==> src/rtl/cdc_pkg.sv <==
// Shared types and limits for the req/ack clock-domain-crossing link.
package cdc_pkg;

  typedef enum logic [1:0] {
    StIdle,
    StWaitHi,
    StWaitLo
  } hs_state_e;

  localparam int unsigned SYNC_MIN = 2;
  localparam int unsigned SYNC_MAX = 4;

  // Watchdog counter width; a disabled watchdog still gets one (unused) bit.
  function automatic int unsigned cnt_width(input int unsigned timeout_cyc);
    return (timeout_cyc == 0) ? 1 : $clog2(timeout_cyc + 1);
  endfunction

endpackage

==> src/rtl/cdc_sync_bit.sv <==
// Multi-flop single-bit synchronizer with synchronous reset to 0.
module cdc_sync_bit #(
  parameter int unsigned STAGES = 2
) (
  input  logic clk,
  input  logic rst_n,
  input  logic d,
  output logic q
);

  (* ASYNC_REG = "TRUE" *) logic [STAGES-1:0] sync_q;

  always_ff @(posedge clk) begin
    if (!rst_n) begin
      sync_q <= '0;
    end else begin
      sync_q <= {sync_q[STAGES-2:0], d};
    end
  end

  assign q = sync_q[STAGES-1];

endmodule

==> src/rtl/cdc_hs_src.sv <==
// Source end of a four-phase req/ack CDC link with a per-edge watchdog.
module cdc_hs_src
  import cdc_pkg::*;
#(
  parameter int unsigned DATA_W      = 32,
  parameter int unsigned SYNC_STAGES = 2,
  parameter int unsigned TIMEOUT_CYC = 1024
) (
  input  logic              clk,
  input  logic              rst_n,
  input  logic              s_valid,
  output logic              s_ready,
  input  logic [DATA_W-1:0] s_data,
  output logic              xfer_req,
  output logic [DATA_W-1:0] xfer_data,
  input  logic              xfer_ack,
  output logic              busy,
  output logic              err_timeout,
  input  logic              err_clr
);

  localparam int unsigned CntW = cnt_width(TIMEOUT_CYC);
  localparam logic [CntW-1:0] CntMax = CntW'(TIMEOUT_CYC);
  localparam bit WdEn = (TIMEOUT_CYC != 0);

  if (SYNC_STAGES < SYNC_MIN || SYNC_STAGES > SYNC_MAX) begin : gen_sync_check
    $error("cdc_hs_src: SYNC_STAGES out of range 2..4");
  end

  hs_state_e         state_q, state_d;
  logic              req_q, req_d;
  logic [DATA_W-1:0] data_q, data_d;
  logic [CntW-1:0]   cnt_q, cnt_d;
  logic [CntW-1:0]   cnt_inc;
  logic              err_q, err_d;
  logic              err_set;
  logic              expire;
  logic              ack_s;

  cdc_sync_bit #(
    .STAGES(SYNC_STAGES)
  ) u_ack_sync (
    .clk  (clk),
    .rst_n(rst_n),
    .d    (xfer_ack),
    .q    (ack_s)
  );

  // Saturating increment; expiry is when the incremented count hits the limit.
  assign cnt_inc = (cnt_q == CntMax) ? cnt_q : cnt_q + CntW'(1);
  assign expire  = WdEn && (cnt_inc == CntMax);

  always_comb begin
    state_d = state_q;
    req_d   = req_q;
    data_d  = data_q;
    cnt_d   = cnt_q;
    err_set = 1'b0;
    unique case (state_q)
      StIdle: begin
        if (s_valid) begin
          data_d  = s_data;
          req_d   = 1'b1;
          cnt_d   = '0;
          state_d = StWaitHi;
        end
      end
      StWaitHi: begin
        if (ack_s) begin
          req_d   = 1'b0;
          cnt_d   = '0;
          state_d = StWaitLo;
        end else if (expire) begin
          req_d   = 1'b0;
          cnt_d   = cnt_inc;
          err_set = 1'b1;
          state_d = StIdle;
        end else begin
          cnt_d = cnt_inc;
        end
      end
      StWaitLo: begin
        if (!ack_s) begin
          state_d = StIdle;
        end else if (expire) begin
          req_d   = 1'b0;
          cnt_d   = cnt_inc;
          err_set = 1'b1;
          state_d = StIdle;
        end else begin
          cnt_d = cnt_inc;
        end
      end
      default: begin
        req_d   = 1'b0;
        state_d = StIdle;
      end
    endcase
    // Set has priority over clear.
    err_d = err_set | (err_q & ~err_clr);
  end

  always_ff @(posedge clk) begin
    if (!rst_n) begin
      state_q <= StIdle;
      req_q   <= 1'b0;
      data_q  <= '0;
      cnt_q   <= '0;
      err_q   <= 1'b0;
    end else begin
      state_q <= state_d;
      req_q   <= req_d;
      data_q  <= data_d;
      cnt_q   <= cnt_d;
      err_q   <= err_d;
    end
  end

  assign s_ready     = (state_q == StIdle);
  assign busy        = (state_q != StIdle);
  assign xfer_req    = req_q;
  assign xfer_data   = data_q;
  assign err_timeout = err_q;

endmodule

==> config.mk <==
export PLATFORM = ihp-sg13g2
export DESIGN_NAME = cdc_hs_src
export DESIGN_NICKNAME = d
export VERILOG_FILES = /design/src/rtl/cdc_pkg.sv /design/src/rtl/cdc_sync_bit.sv /design/src/rtl/cdc_hs_src.sv
export SDC_FILE = /design/constraint.sdc
export NUM_CORES = 1
export LEC_CHECK = 0
export ABC_CLOCK_PERIOD_IN_PS = 2300
export BUFFER_PORTS_ARGS = -buffer_cell sg13g2_buf_2
export CORE_MARGIN = 17
export CORE_UTILIZATION = 50
export DETAILED_ROUTE_END_ITERATION = 8
export PLACE_DENSITY_LB_ADDON = 0.15
export SYNTH_ARGS = -nofsm -noshare
export SYNTH_HDL_FRONTEND = slang
export SYNTH_SLANG_ARGS = --single-unit
==> constraint.sdc <==
create_clock -name clk -period 2.3 [get_ports clk]
set_input_delay 0.46 -clock clk [delete_from_list [all_inputs] [get_ports clk]]
set_output_delay 0.46 -clock clk [all_outputs]
set_load 0.02 [all_outputs]
==> results of run 1 <==
==> cells by family (layout without fill, tap and decap cells) <==
kind of cell           Yosys count  count (layout)  synth area share (%)
AO/OA/AOI/OAI                   65              65                  14.0
buffers and inverters           30             124                  5.68
flip-flops                      49              49                  55.3
other                            1              49                 0.167
AND/OR/NAND/NOR                125             125                  24.9
==> per-stage QoR <==
| step | total power [uW] | hold slack (ns) | cells |
|---|---|---|---|
| 2_1_floorplan | 1340 | 0.249 | 318 |
| 3_3_place_gp | 1410 | 0.255 | 396 |
| 3_5_place_dp | 1410 | 0.255 | 396 |
| 4_1_cts | 1750 | 0.268 | 412 |
| 5_1_grt | 1810 | 0.273 | 412 |
| 6_report | 1740 | 0.267 | 412 |
==> worst max-delay path: cells and delay by family (launching register included) <==
| family | cells | cell delay (ns) |
|---|---|---|
| simple gates | 3 | 0.43 |
| flops | 1 | 0.19 |
| buf+inv | 2 | 0.36 |
| compound gates | 2 | 0.32 |
==> cell usage after synthesis <==
cell type	n
o21ai_1	14
nand4_1	4
a21o_1	2
buf_2	6
and4_1	1
buf_8	1
nand2b_1	3
nor3_1	7
a21oi_1	44
nor2_2	1
nor2b_1	5
nand2_1	39
nand3_1	39
nor4_1	6
buf_4	2
and2_1	7
nand3b_1	1
buf_1	14
nor2_1	10
dfrbpq_1	49
tiehi	1
a221oi_1	1
or2_2	1
and3_1	1
inv_1	7
a22oi_1	4
==> sequential cells by signal, indices dropped and copies added, names as in the netlist <==
signal / count
xfer_data: 32
cnt_q: 11
err_timeout: 1
state_q: 2
xfer_req: 1
u_ack_sync.sync_q: 2
==> power by group <==
group          total [uW]  internal, uW  switching, uW
clock network         348           154            195
registers            1210          1200           13.4
logic                 183          69.4            114
total                1740          1420            322
==> final cells by class <==
class | count | area (sq um)
clock buffers | 9 | 131
clock inverters | 7 | 38.1
fillers | 452 | 2890
inverters | 7 | 38.1
multi-input cells | 190 | 1690
flip-flops and latches | 49 | 2400
tie cells | 49 | 356
repair buffers | 101 | 865
==> path summary, 6_finish.rpt <==
path | startpoint | endpoint | cells after the start
setup reg to reg | state_q[1] | cnt_q[6] | 7
setup / recovery | state_q[1] | cnt_q[6] | 7
hold reg to reg | u_ack_sync.sync_q[0] | u_ack_sync.sync_q[1] | 1
hold / removal | u_ack_sync.sync_q[0] | u_ack_sync.sync_q[1] | 1
==> metal layers <==
| layer | routed length (microns) | vias up | global-route usage [%] |
|---|---|---|---|
| Metal1 | - | 1201 | - |
| Metal2 | 4850 | 976 | 20.7 |
| Metal3 | 3720 | 47 | 11.2 |
| Metal4 | 240 | 0 | 0 |
| Metal5 | 0 | - | 0 |
==> impl_metrics.env, run 1 <==
export IMPL_die_area_sq_mm=0.0162
export IMPL_wire_per_inst_microns=21.4
export IMPL_slew_headroom_pct=85.4
export IMPL_criticalPathCategory="flip-flop to flip-flop"
export IMPL_drtIter0Drc=98
export IMPL_area_delta_synth_final_pct=27.0
export IMPL_clk_pin_slew_ns=0.05
export IMPL_gp_congestion=0.486
export IMPL_min_period_ns=1.43
export IMPL_grt_ovfl_total=0
export IMPL_setup_violations=0
export IMPL_hold_violations=0
export IMPL_dp_slack_ns=0.939
export IMPL_setup_slack_ns=0.870
export IMPL_syn_avg_cell_area_sq_um=16.1
export IMPL_final_common_cell="buf_2"
export IMPL_synth_top_area_share_pct=55.3
export IMPL_dp_hpwl_microns=6870
export IMPL_nNetsFinal=444
export IMPL_leakagePower_uw=0.201
export IMPL_rsz0062_at_grt="no"
export IMPL_cts_sinks=49
export IMPL_fin_area_sq_mm=0.00552
export IMPL_grt_pass1_vias=2249
export IMPL_drive_gt1_share_pct=20.4
export IMPL_h_tree_depth=3
export IMPL_cpMostUsedCell="buf_1"
export IMPL_drv_fanout=0
export IMPL_grt_pass1_wl_microns=13900
export IMPL_cts_made_buffers=9
export IMPL_syn_area_sq_mm=0.00434
export IMPL_post_route_period_util_pct=62.2
export IMPL_diodes=0
export IMPL_r2r_setup_slack_ns=0.87
export IMPL_die_w_microns=127
export IMPL_clock_path_buffers=2
export IMPL_root_buffer="buf_4"
export IMPL_cpPeakStageDelay_ns=0.25
export IMPL_insertion_delay_ns=0.23
export IMPL_synth_area_leaders="dfrbpq_1 (55%), a21oi_1 (9.2%), nand3_1 (8.1%), nand2_1 (6.5%), o21ai_1 (2.9%)"
export IMPL_drc=0
export IMPL_end_kind="flip-flop"
export IMPL_start_util_pct=51.7
export IMPL_syn_inst=270
export IMPL_place_area_sq_mm=0.00535
export IMPL_ys_seq_area_share_pct=55.3
export IMPL_ios=73
export IMPL_fmax_mhz=699
export IMPL_final_max_slew_viol_count=0
export IMPL_final_cell_mix="buf_2 (73), dfrbpq_1 (49), tiehi (49)"
export IMPL_nWellTaps=0
export IMPL_synth_cell_types=26
export IMPL_ir_drop_mv=5.13
export IMPL_vias=2224
export IMPL_grt_max_degree=9
export IMPL_yosys_warnings=1
export IMPL_cp_slowest_cell="a22oi_1"
export IMPL_worst_endpoint_required_ns=2.41
export IMPL_fin_skew_ns=0.00398
export IMPL_tightest_slew_ns=0.366
export IMPL_hp_class="flip-flop to flip-flop"
export IMPL_cts_setup_buffers=0
export IMPL_fp_row_count=24
export IMPL_drv_cap=0
export IMPL_fin_setup_tns_ns=0
export IMPL_postRouteAntennaNets=0
export IMPL_grtUsageTotal_pct=7.67
export IMPL_cp_max_fo=8
export IMPL_p_per_area_mw_per_mm2=316
export IMPL_path_cells="buf_1 -> nor2b_1 -> a22oi_1 -> buf_1 -> nor4_1 -> a21oi_1 -> nor2_1"
export IMPL_first_pass_iters=4
export IMPL_utilization_pct=65.7
export IMPL_finalWirelength_microns=8810
export IMPL_outcome="complete, no violations"
export IMPL_die_h_microns=127
export IMPL_io_buffers=72
export IMPL_core_sq_mm=0.00840
export IMPL_hold_buffers=0
export IMPL_cp_arrival_ns=1.54
export IMPL_worst_setup_path_start_kind="flip-flop"
export IMPL_ys_ff_latch=49
export IMPL_vias_per_cell=5.40
export IMPL_cts_tree="done"
export IMPL_synth_top_area_cell="dfrbpq_1"
export IMPL_cts_resized_gates=0
export IMPL_antenna_found_initial=0
(Power assumes the default switching activity.)
==> run 2: changes to the inputs <==
--- a/config.mk
+++ b/config.mk
@@ -5,7 +5,7 @@
 export SDC_FILE = /design/constraint.sdc
 export NUM_CORES = 1
 export LEC_CHECK = 0
-export ABC_CLOCK_PERIOD_IN_PS = 2300
+export ABC_CLOCK_PERIOD_IN_PS = 1420
 export BUFFER_PORTS_ARGS = -buffer_cell sg13g2_buf_2
 export CORE_MARGIN = 17
 export CORE_UTILIZATION = 50
==> constraint.sdc (replaced) <==
create_clock -name clk -period 1.42 [get_ports clk]
set_input_delay 0.284 -clock clk [delete_from_list [all_inputs] [get_ports clk]]
set_output_delay 0.284 -clock clk [all_outputs]
set_load 0.02 [all_outputs]
==> run 2 against run 1 <==
  * Via count decreased by 0.18%
  * Critical endpoint is now s_ready
  * Final cell count is 1.5% higher
  * Register-to-register slack lost 0.64 ns
  * Non-clock buffer count increased by 6
  * Largest power group unchanged
==> impl_metrics.env, run 2 (same netlist as run 1, synthesis figures left out) <==
export IMPL_cp_arrival_ns=0.97
export IMPL_die_h_microns=127
export IMPL_cp_slowest_cell="dfrbpq_1"
export IMPL_nWellTaps=0
export IMPL_fmax_mhz=799
export IMPL_cts_sinks=49
export IMPL_final_cell_mix="buf_2 (78), dfrbpq_1 (49), tiehi (49)"
export IMPL_diodes=0
export IMPL_dp_hpwl_microns=6880
export IMPL_nNetsFinal=450
export IMPL_fin_skew_ns=0.00396
export IMPL_final_common_cell="buf_2"
export IMPL_cts_resized_gates=0
export IMPL_vias_per_cell=5.31
export IMPL_leakagePower_uw=0.196
export IMPL_insertion_delay_ns=0.22
export IMPL_grt_pass1_wl_microns=13700
export IMPL_hold_violations=0
export IMPL_hp_class="input port to flip-flop"
export IMPL_fill_cells=457
export IMPL_core_sq_mm=0.00840
export IMPL_die_w_microns=127
export IMPL_cts_made_buffers=9
export IMPL_place_area_sq_mm=0.00541
export IMPL_outcome="complete, no violations"
export IMPL_die_area_sq_mm=0.0162
export IMPL_vias=2220
export IMPL_criticalPathCategory="flip-flop to primary output"
export IMPL_cts_setup_buffers=0
export IMPL_grt_max_degree=9
export IMPL_drc=0
export IMPL_antenna_found_initial=0
export IMPL_drive_gt1_share_pct=21.8
export IMPL_wire_per_inst_microns=20.7
export IMPL_clk_pin_slew_ns=0.05
export IMPL_fin_area_sq_mm=0.00558
export IMPL_worst_setup_path_start_kind="flip-flop"
export IMPL_p_per_area_mw_per_mm2=505
export IMPL_end_kind="primary output"
export IMPL_h_tree_depth=3
export IMPL_cpMostUsedCell="buf_2"
export IMPL_fin_setup_tns_ns=0
export IMPL_area_delta_synth_final_pct=28.5
export IMPL_grt_ovfl_total=0
export IMPL_post_route_period_util_pct=88.2
export IMPL_root_buffer="buf_4"
export IMPL_io_buffers=72
export IMPL_ios=73
export IMPL_fp_row_count=24
export IMPL_finalWirelength_microns=8640
export IMPL_tightest_slew_ns=0.303
export IMPL_ir_drop_mv=6.19
export IMPL_slew_headroom_pct=87.9
export IMPL_min_period_ns=1.25
export IMPL_cts_tree="done"
export IMPL_grt_pass1_vias=2256
export IMPL_setup_violations=0
export IMPL_postRouteAntennaNets=0
export IMPL_largest_reg_flops=32
export IMPL_rsz0062_at_grt="no"
export IMPL_worst_endpoint_required_ns=1.14
export IMPL_drtIter0Drc=109
export IMPL_final_max_slew_viol_count=0
export IMPL_cpPeakStageDelay_ns=0.23
export IMPL_drv_cap=0
export IMPL_clock_path_buffers=2
export IMPL_grtUsageTotal_pct=7.51
export IMPL_path_cells="nor2_2 -> buf_2 -> buf_1 -> buf_2"
export IMPL_hold_buffers=0
export IMPL_start_util_pct=51.7
export IMPL_drv_fanout=0
export IMPL_gp_congestion=0.479
export IMPL_power_uw=2820
export IMPL_cp_max_fo=7
export IMPL_first_pass_iters=4
## run 2: per-stage QoR
stage	cells	hold slack [ns]	utilization, %	setup WS (ns)
floorplan	318	0.249	-	0.350
global placement	402	0.250	64.3	0.303
detailed placement	402	0.254	64.3	0.260
CTS	418	0.194	66.3	0.0514
global route	418	0.171	66.4	0.0582
finish	418	0.211	66.4	0.168
## run 2: where the power goes
part | switching, uW | internal (uW)
Sequential | 21.1 | 1940
Combinational | 183 | 120
Clock | 306 | 249
Total | 510 | 2310
## run 2: metal layers
metal   global-route usage [%]  wire, microns  vias up
Metal5                       0              6        -
Metal4                   0.237            306        2
Metal3                    11.1           3590       48
Metal2                    19.8           4730      955
Metal1                       -              -     1215
## run 2: worst paths after layout
kind / startpoint / end / slack (ns) / depth (start not counted)
worst min register to register: u_ack_sync.sync_q[0] / u_ack_sync.sync_q[1] / 0.26 / 1
worst min-delay path: xfer_ack / u_ack_sync.sync_q[0] / 0.21 / 2
worst max register to register: state_q[0] / cnt_q[3] / 0.23 / 5
worst max-delay path: state_q[1] / s_ready / 0.17 / 4
## run 2: worst max-delay path: cells and delay by family, from the launching register on
kind	cells	cell delay [ns]
buf+inv	3	0.41
flops	1	0.23
simple gates	1	0.11
## run 2: final cells by class
cell class	instances	area, sq um	area share (%)
sequential	49	2400	43.0
clock inverter	7	38.1	0.683
clock buffer	9	131	2.34
tie	49	356	6.37
multi-input combinational	190	1690	30.3
timing repair buffer	107	925	16.6
inverter	7	38.1	0.683
==> run 3: changes to the inputs <==
--- a/config.mk
+++ b/config.mk
@@ -5,12 +5,14 @@
 export SDC_FILE = /design/constraint.sdc
 export NUM_CORES = 1
 export LEC_CHECK = 0
+export ABC_AREA = 1
 export ABC_CLOCK_PERIOD_IN_PS = 1420
 export BUFFER_PORTS_ARGS = -buffer_cell sg13g2_buf_2
 export CORE_MARGIN = 17
 export CORE_UTILIZATION = 50
 export DETAILED_ROUTE_END_ITERATION = 8
 export PLACE_DENSITY_LB_ADDON = 0.15
+export SLEW_MARGIN = 20
 export SYNTH_ARGS = -nofsm -noshare
 export SYNTH_HDL_FRONTEND = slang
 export SYNTH_SLANG_ARGS = --single-unit
==> run 3 against run 2 <==
  * Via count decreased by 5.5%
  * Critical path depth increased by 8
  * Flip-flop and latch count unchanged
  * Non-clock buffer count increased by 3
  * Critical path type is now flip-flop to flip-flop
  * Wire length decreased by 6.5%
  * Sequential share of layout area decreased by 0.30 points
  * Clock skew increased by 0.0035 ns
  * Area after synthesis decreased by 2.1%
  * Clock power increased by 0.7%
  * Clock-buffer cell count unchanged
  * Maximum frequency decreased by 5.0%
==> impl_metrics.env, run 3 <==
export IMPL_grtUsageTotal_pct=7.23
export IMPL_end_kind="flip-flop"
export IMPL_largest_reg_flops=32
export IMPL_crit_end="state_q[0]"
export IMPL_slew_headroom_pct=93.0
export IMPL_area_delta_synth_final_pct=32.3
export IMPL_path_cells="inv_1 -> nor3_2 -> nand4_1 -> buf_4 -> nor2_2 -> nand3_1 -> buf_1 -> nand2_1 -> nor2b_2 -> nand2_2 -> nand2_1 -> a21oi_2"
export IMPL_outcome="complete, no violations"
export IMPL_vias=2098
export IMPL_finalWirelength_microns=8080
export IMPL_synth_top_area_cell="dfrbpq_1"
export IMPL_setup_violations=0
export IMPL_post_route_period_util_pct=92.9
export IMPL_synth_most_common_cell="inv_1"
export IMPL_io_buffers=72
export IMPL_hold_buffers=0
export IMPL_utilization_pct=70.6
export IMPL_worst_endpoint_required_ns=1.54
export IMPL_yosys_top_cells_count="inv_1 (52), dfrbpq_1 (49), a21oi_1 (47), o21ai_1 (37), nand2_1 (35)"
export IMPL_r2r_end="state_q[0]"
export IMPL_min_period_ns=1.32
export IMPL_synth_area_leaders="dfrbpq_1 (56%), a21oi_1 (10%), o21ai_1 (7.9%), inv_1 (6.7%), nand2_1 (6.0%)"
export IMPL_cts_made_buffers=9
export IMPL_grt_ovfl_total=0
export IMPL_wl_metal3_microns=3440
export IMPL_nWellTaps=0
export IMPL_clock_path_buffers=2
export IMPL_insertion_delay_ns=0.23
export IMPL_leakagePower_uw=0.175
export IMPL_final_max_slew_viol_count=0
export IMPL_criticalPathCategory="flip-flop to flip-flop"
export IMPL_hold_violations=0
export IMPL_cp_arrival_ns=1.44
export IMPL_synth_top_area_share_pct=56.4
export IMPL_critPathLaunch="cnt_q[2]"
export IMPL_wire_per_inst_microns=18.4
export IMPL_worstRegToRegCells=12
export IMPL_worstHoldStart="xfer_ack"
export IMPL_syn_avg_cell_area_sq_um=15.2
export IMPL_grt_max_degree=9
export IMPL_grt_pass1_vias=2123
export IMPL_syn_inst=279
export IMPL_rr_startpoint="cnt_q[2]"
export IMPL_fmax_mhz=758
export IMPL_fin_hold_ws_ns=0.196
export IMPL_die_h_microns=126
export IMPL_ir_drop_mv=8.76
export IMPL_tightest_slew_ns=0.174
export IMPL_root_buffer="buf_4"
export IMPL_final_common_cell="buf_2"
export IMPL_ios=73
export IMPL_cts_sinks=49
export IMPL_synthFlopType="dfrbpq_1"
export IMPL_drtIter0Drc=118
export IMPL_postRouteAntennaNets=0
export IMPL_worst_setup_path_start_kind="flip-flop"
export IMPL_syn_area_sq_mm=0.00425
export IMPL_fp_row_count=23
export IMPL_setup_slack_ns=0.101
export IMPL_cpPeakStageDelay_ns=0.22
export IMPL_p_per_area_mw_per_mm2=513
export IMPL_power_uw=2890
export IMPL_r2r_setup_slack_ns=0.10
export IMPL_hp_class="input port to flip-flop"
export IMPL_drv_fanout=0
export IMPL_h_tree_depth=3
export IMPL_drive_gt1_share_pct=21.4
export IMPL_die_area_sq_mm=0.0159
export IMPL_cpMostUsedCell="nand2_1"
export IMPL_synth_cell_types=25
export IMPL_diodes=0
export IMPL_cp_max_fo=4
export IMPL_drv_cap=0
export IMPL_final_cell_mix="buf_2 (74), inv_1 (59), tiehi (49)"
export IMPL_ys_seq_area_share_pct=56.4
export IMPL_cts_tree="done"
export IMPL_clk_pin_slew_ns=0.05
export IMPL_fin_skew_ns=0.00749
export IMPL_first_pass_iters=4
export IMPL_cp_slowest_cell="dfrbpq_1"
export IMPL_antenna_found_initial=0
export IMPL_vias_per_cell=4.77
export IMPL_gp_congestion=0.562
export IMPL_dr_wl_metal4_microns=144
export IMPL_drc=0
export IMPL_die_w_microns=126
export IMPL_yosys_warnings=1
export IMPL_start_util_pct=53.4
export IMPL_wl_metal2_microns=4500
export IMPL_nNetsFinal=472
export IMPL_core_sq_mm=0.00797
export IMPL_ys_ff_latch=49
export IMPL_dp_hpwl_microns=6430
export IMPL_grt_pass1_wl_microns=12500
export IMPL_dp_slack_ns=0.0523
run 3: changes by cell type in the layout (fill, tap and decap cells not counted), sizes merged, moves of 4 or more:
cell,change
nand3,-27
nor4,-5
inv,+45
o21ai,+23
a21oi,+4
and2,-7
run 3: routing by layer:
metal / vias to the layer above / share of wire, % / track usage [%]
Metal4: 0 / 1.8 / 0
Metal1: 1204 / - / -
Metal5: - / 0 / 0
Metal2: 868 / 56 / 18.1
Metal3: 26 / 43 / 11.6
run 3: repair_timing:
item | in CTS | in global routing
gates resized for setup | 0 | 3
endpoints found under the setup margin | 0 | 5
setup buffers | 0 | 4
run 3: worst min-delay path by stage:
stage	endpoint	cells after the start
2_1_floorplan	u_ack_sync.sync_q[1]	2
3_3_place_gp	u_ack_sync.sync_q[1]	2
3_5_place_dp	u_ack_sync.sync_q[1]	2
4_1_cts	u_ack_sync.sync_q[0]	3
5_1_grt	u_ack_sync.sync_q[0]	3
6_report	u_ack_sync.sync_q[0]	3
run 3: power breakdown:
| part | total, uW | switching [uW] | internal, uW |
|---|---|---|---|
| sequential | 2000 | 31.9 | 1970 |
| clock | 559 | 311 | 249 |
| combinational | 328 | 199 | 129 |
| total | 2890 | 541 | 2350 |
run 3: cells by family (layout without fill, tap and decap cells):
| family | after synthesis | count (layout) | share of synthesized area, % |
|---|---|---|---|
| AOI/OAI and AO/OA | 87 | 87 | 18.8 |
| and+or+nand+nor | 73 | 73 | 14.3 |
| other | 1 | 49 | 0.171 |
| buffers and inverters | 65 | 178 | 8.92 |
| xor gates and xnor gates | 4 | 4 | 1.37 |
| DFF | 49 | 49 | 56.4 |
run 3: cell type report:
class                           count  area (sq um)
Sequential cell                    49          2400
Fill cell                         400          2340
Multi-Input combinational cell    164          1470
Timing Repair Buffer              110           947
Tie cell                           49           356
Inverter                           52           283
Clock buffer                        9           131
Clock inverter                      7          38.1
run 3: per-stage QoR:
stage               area (sq um)  setup TNS [ns]  cells
global placement            5410               0    419
CTS                         5580               0    436
detailed placement          5420               0    420
finish                      5630               0    440
global route                5630         -0.0765    440
floorplan                   4600               0    327
run 3: worst max-delay path, delay by kind of cell, from the launching register on:
family	cells	cell delay [ns]
AND/OR/NAND/NOR	8	0.65
buffers and inverters	3	0.28
flip-flops	1	0.22
AO/OA/AOI/OAI	1	0.05
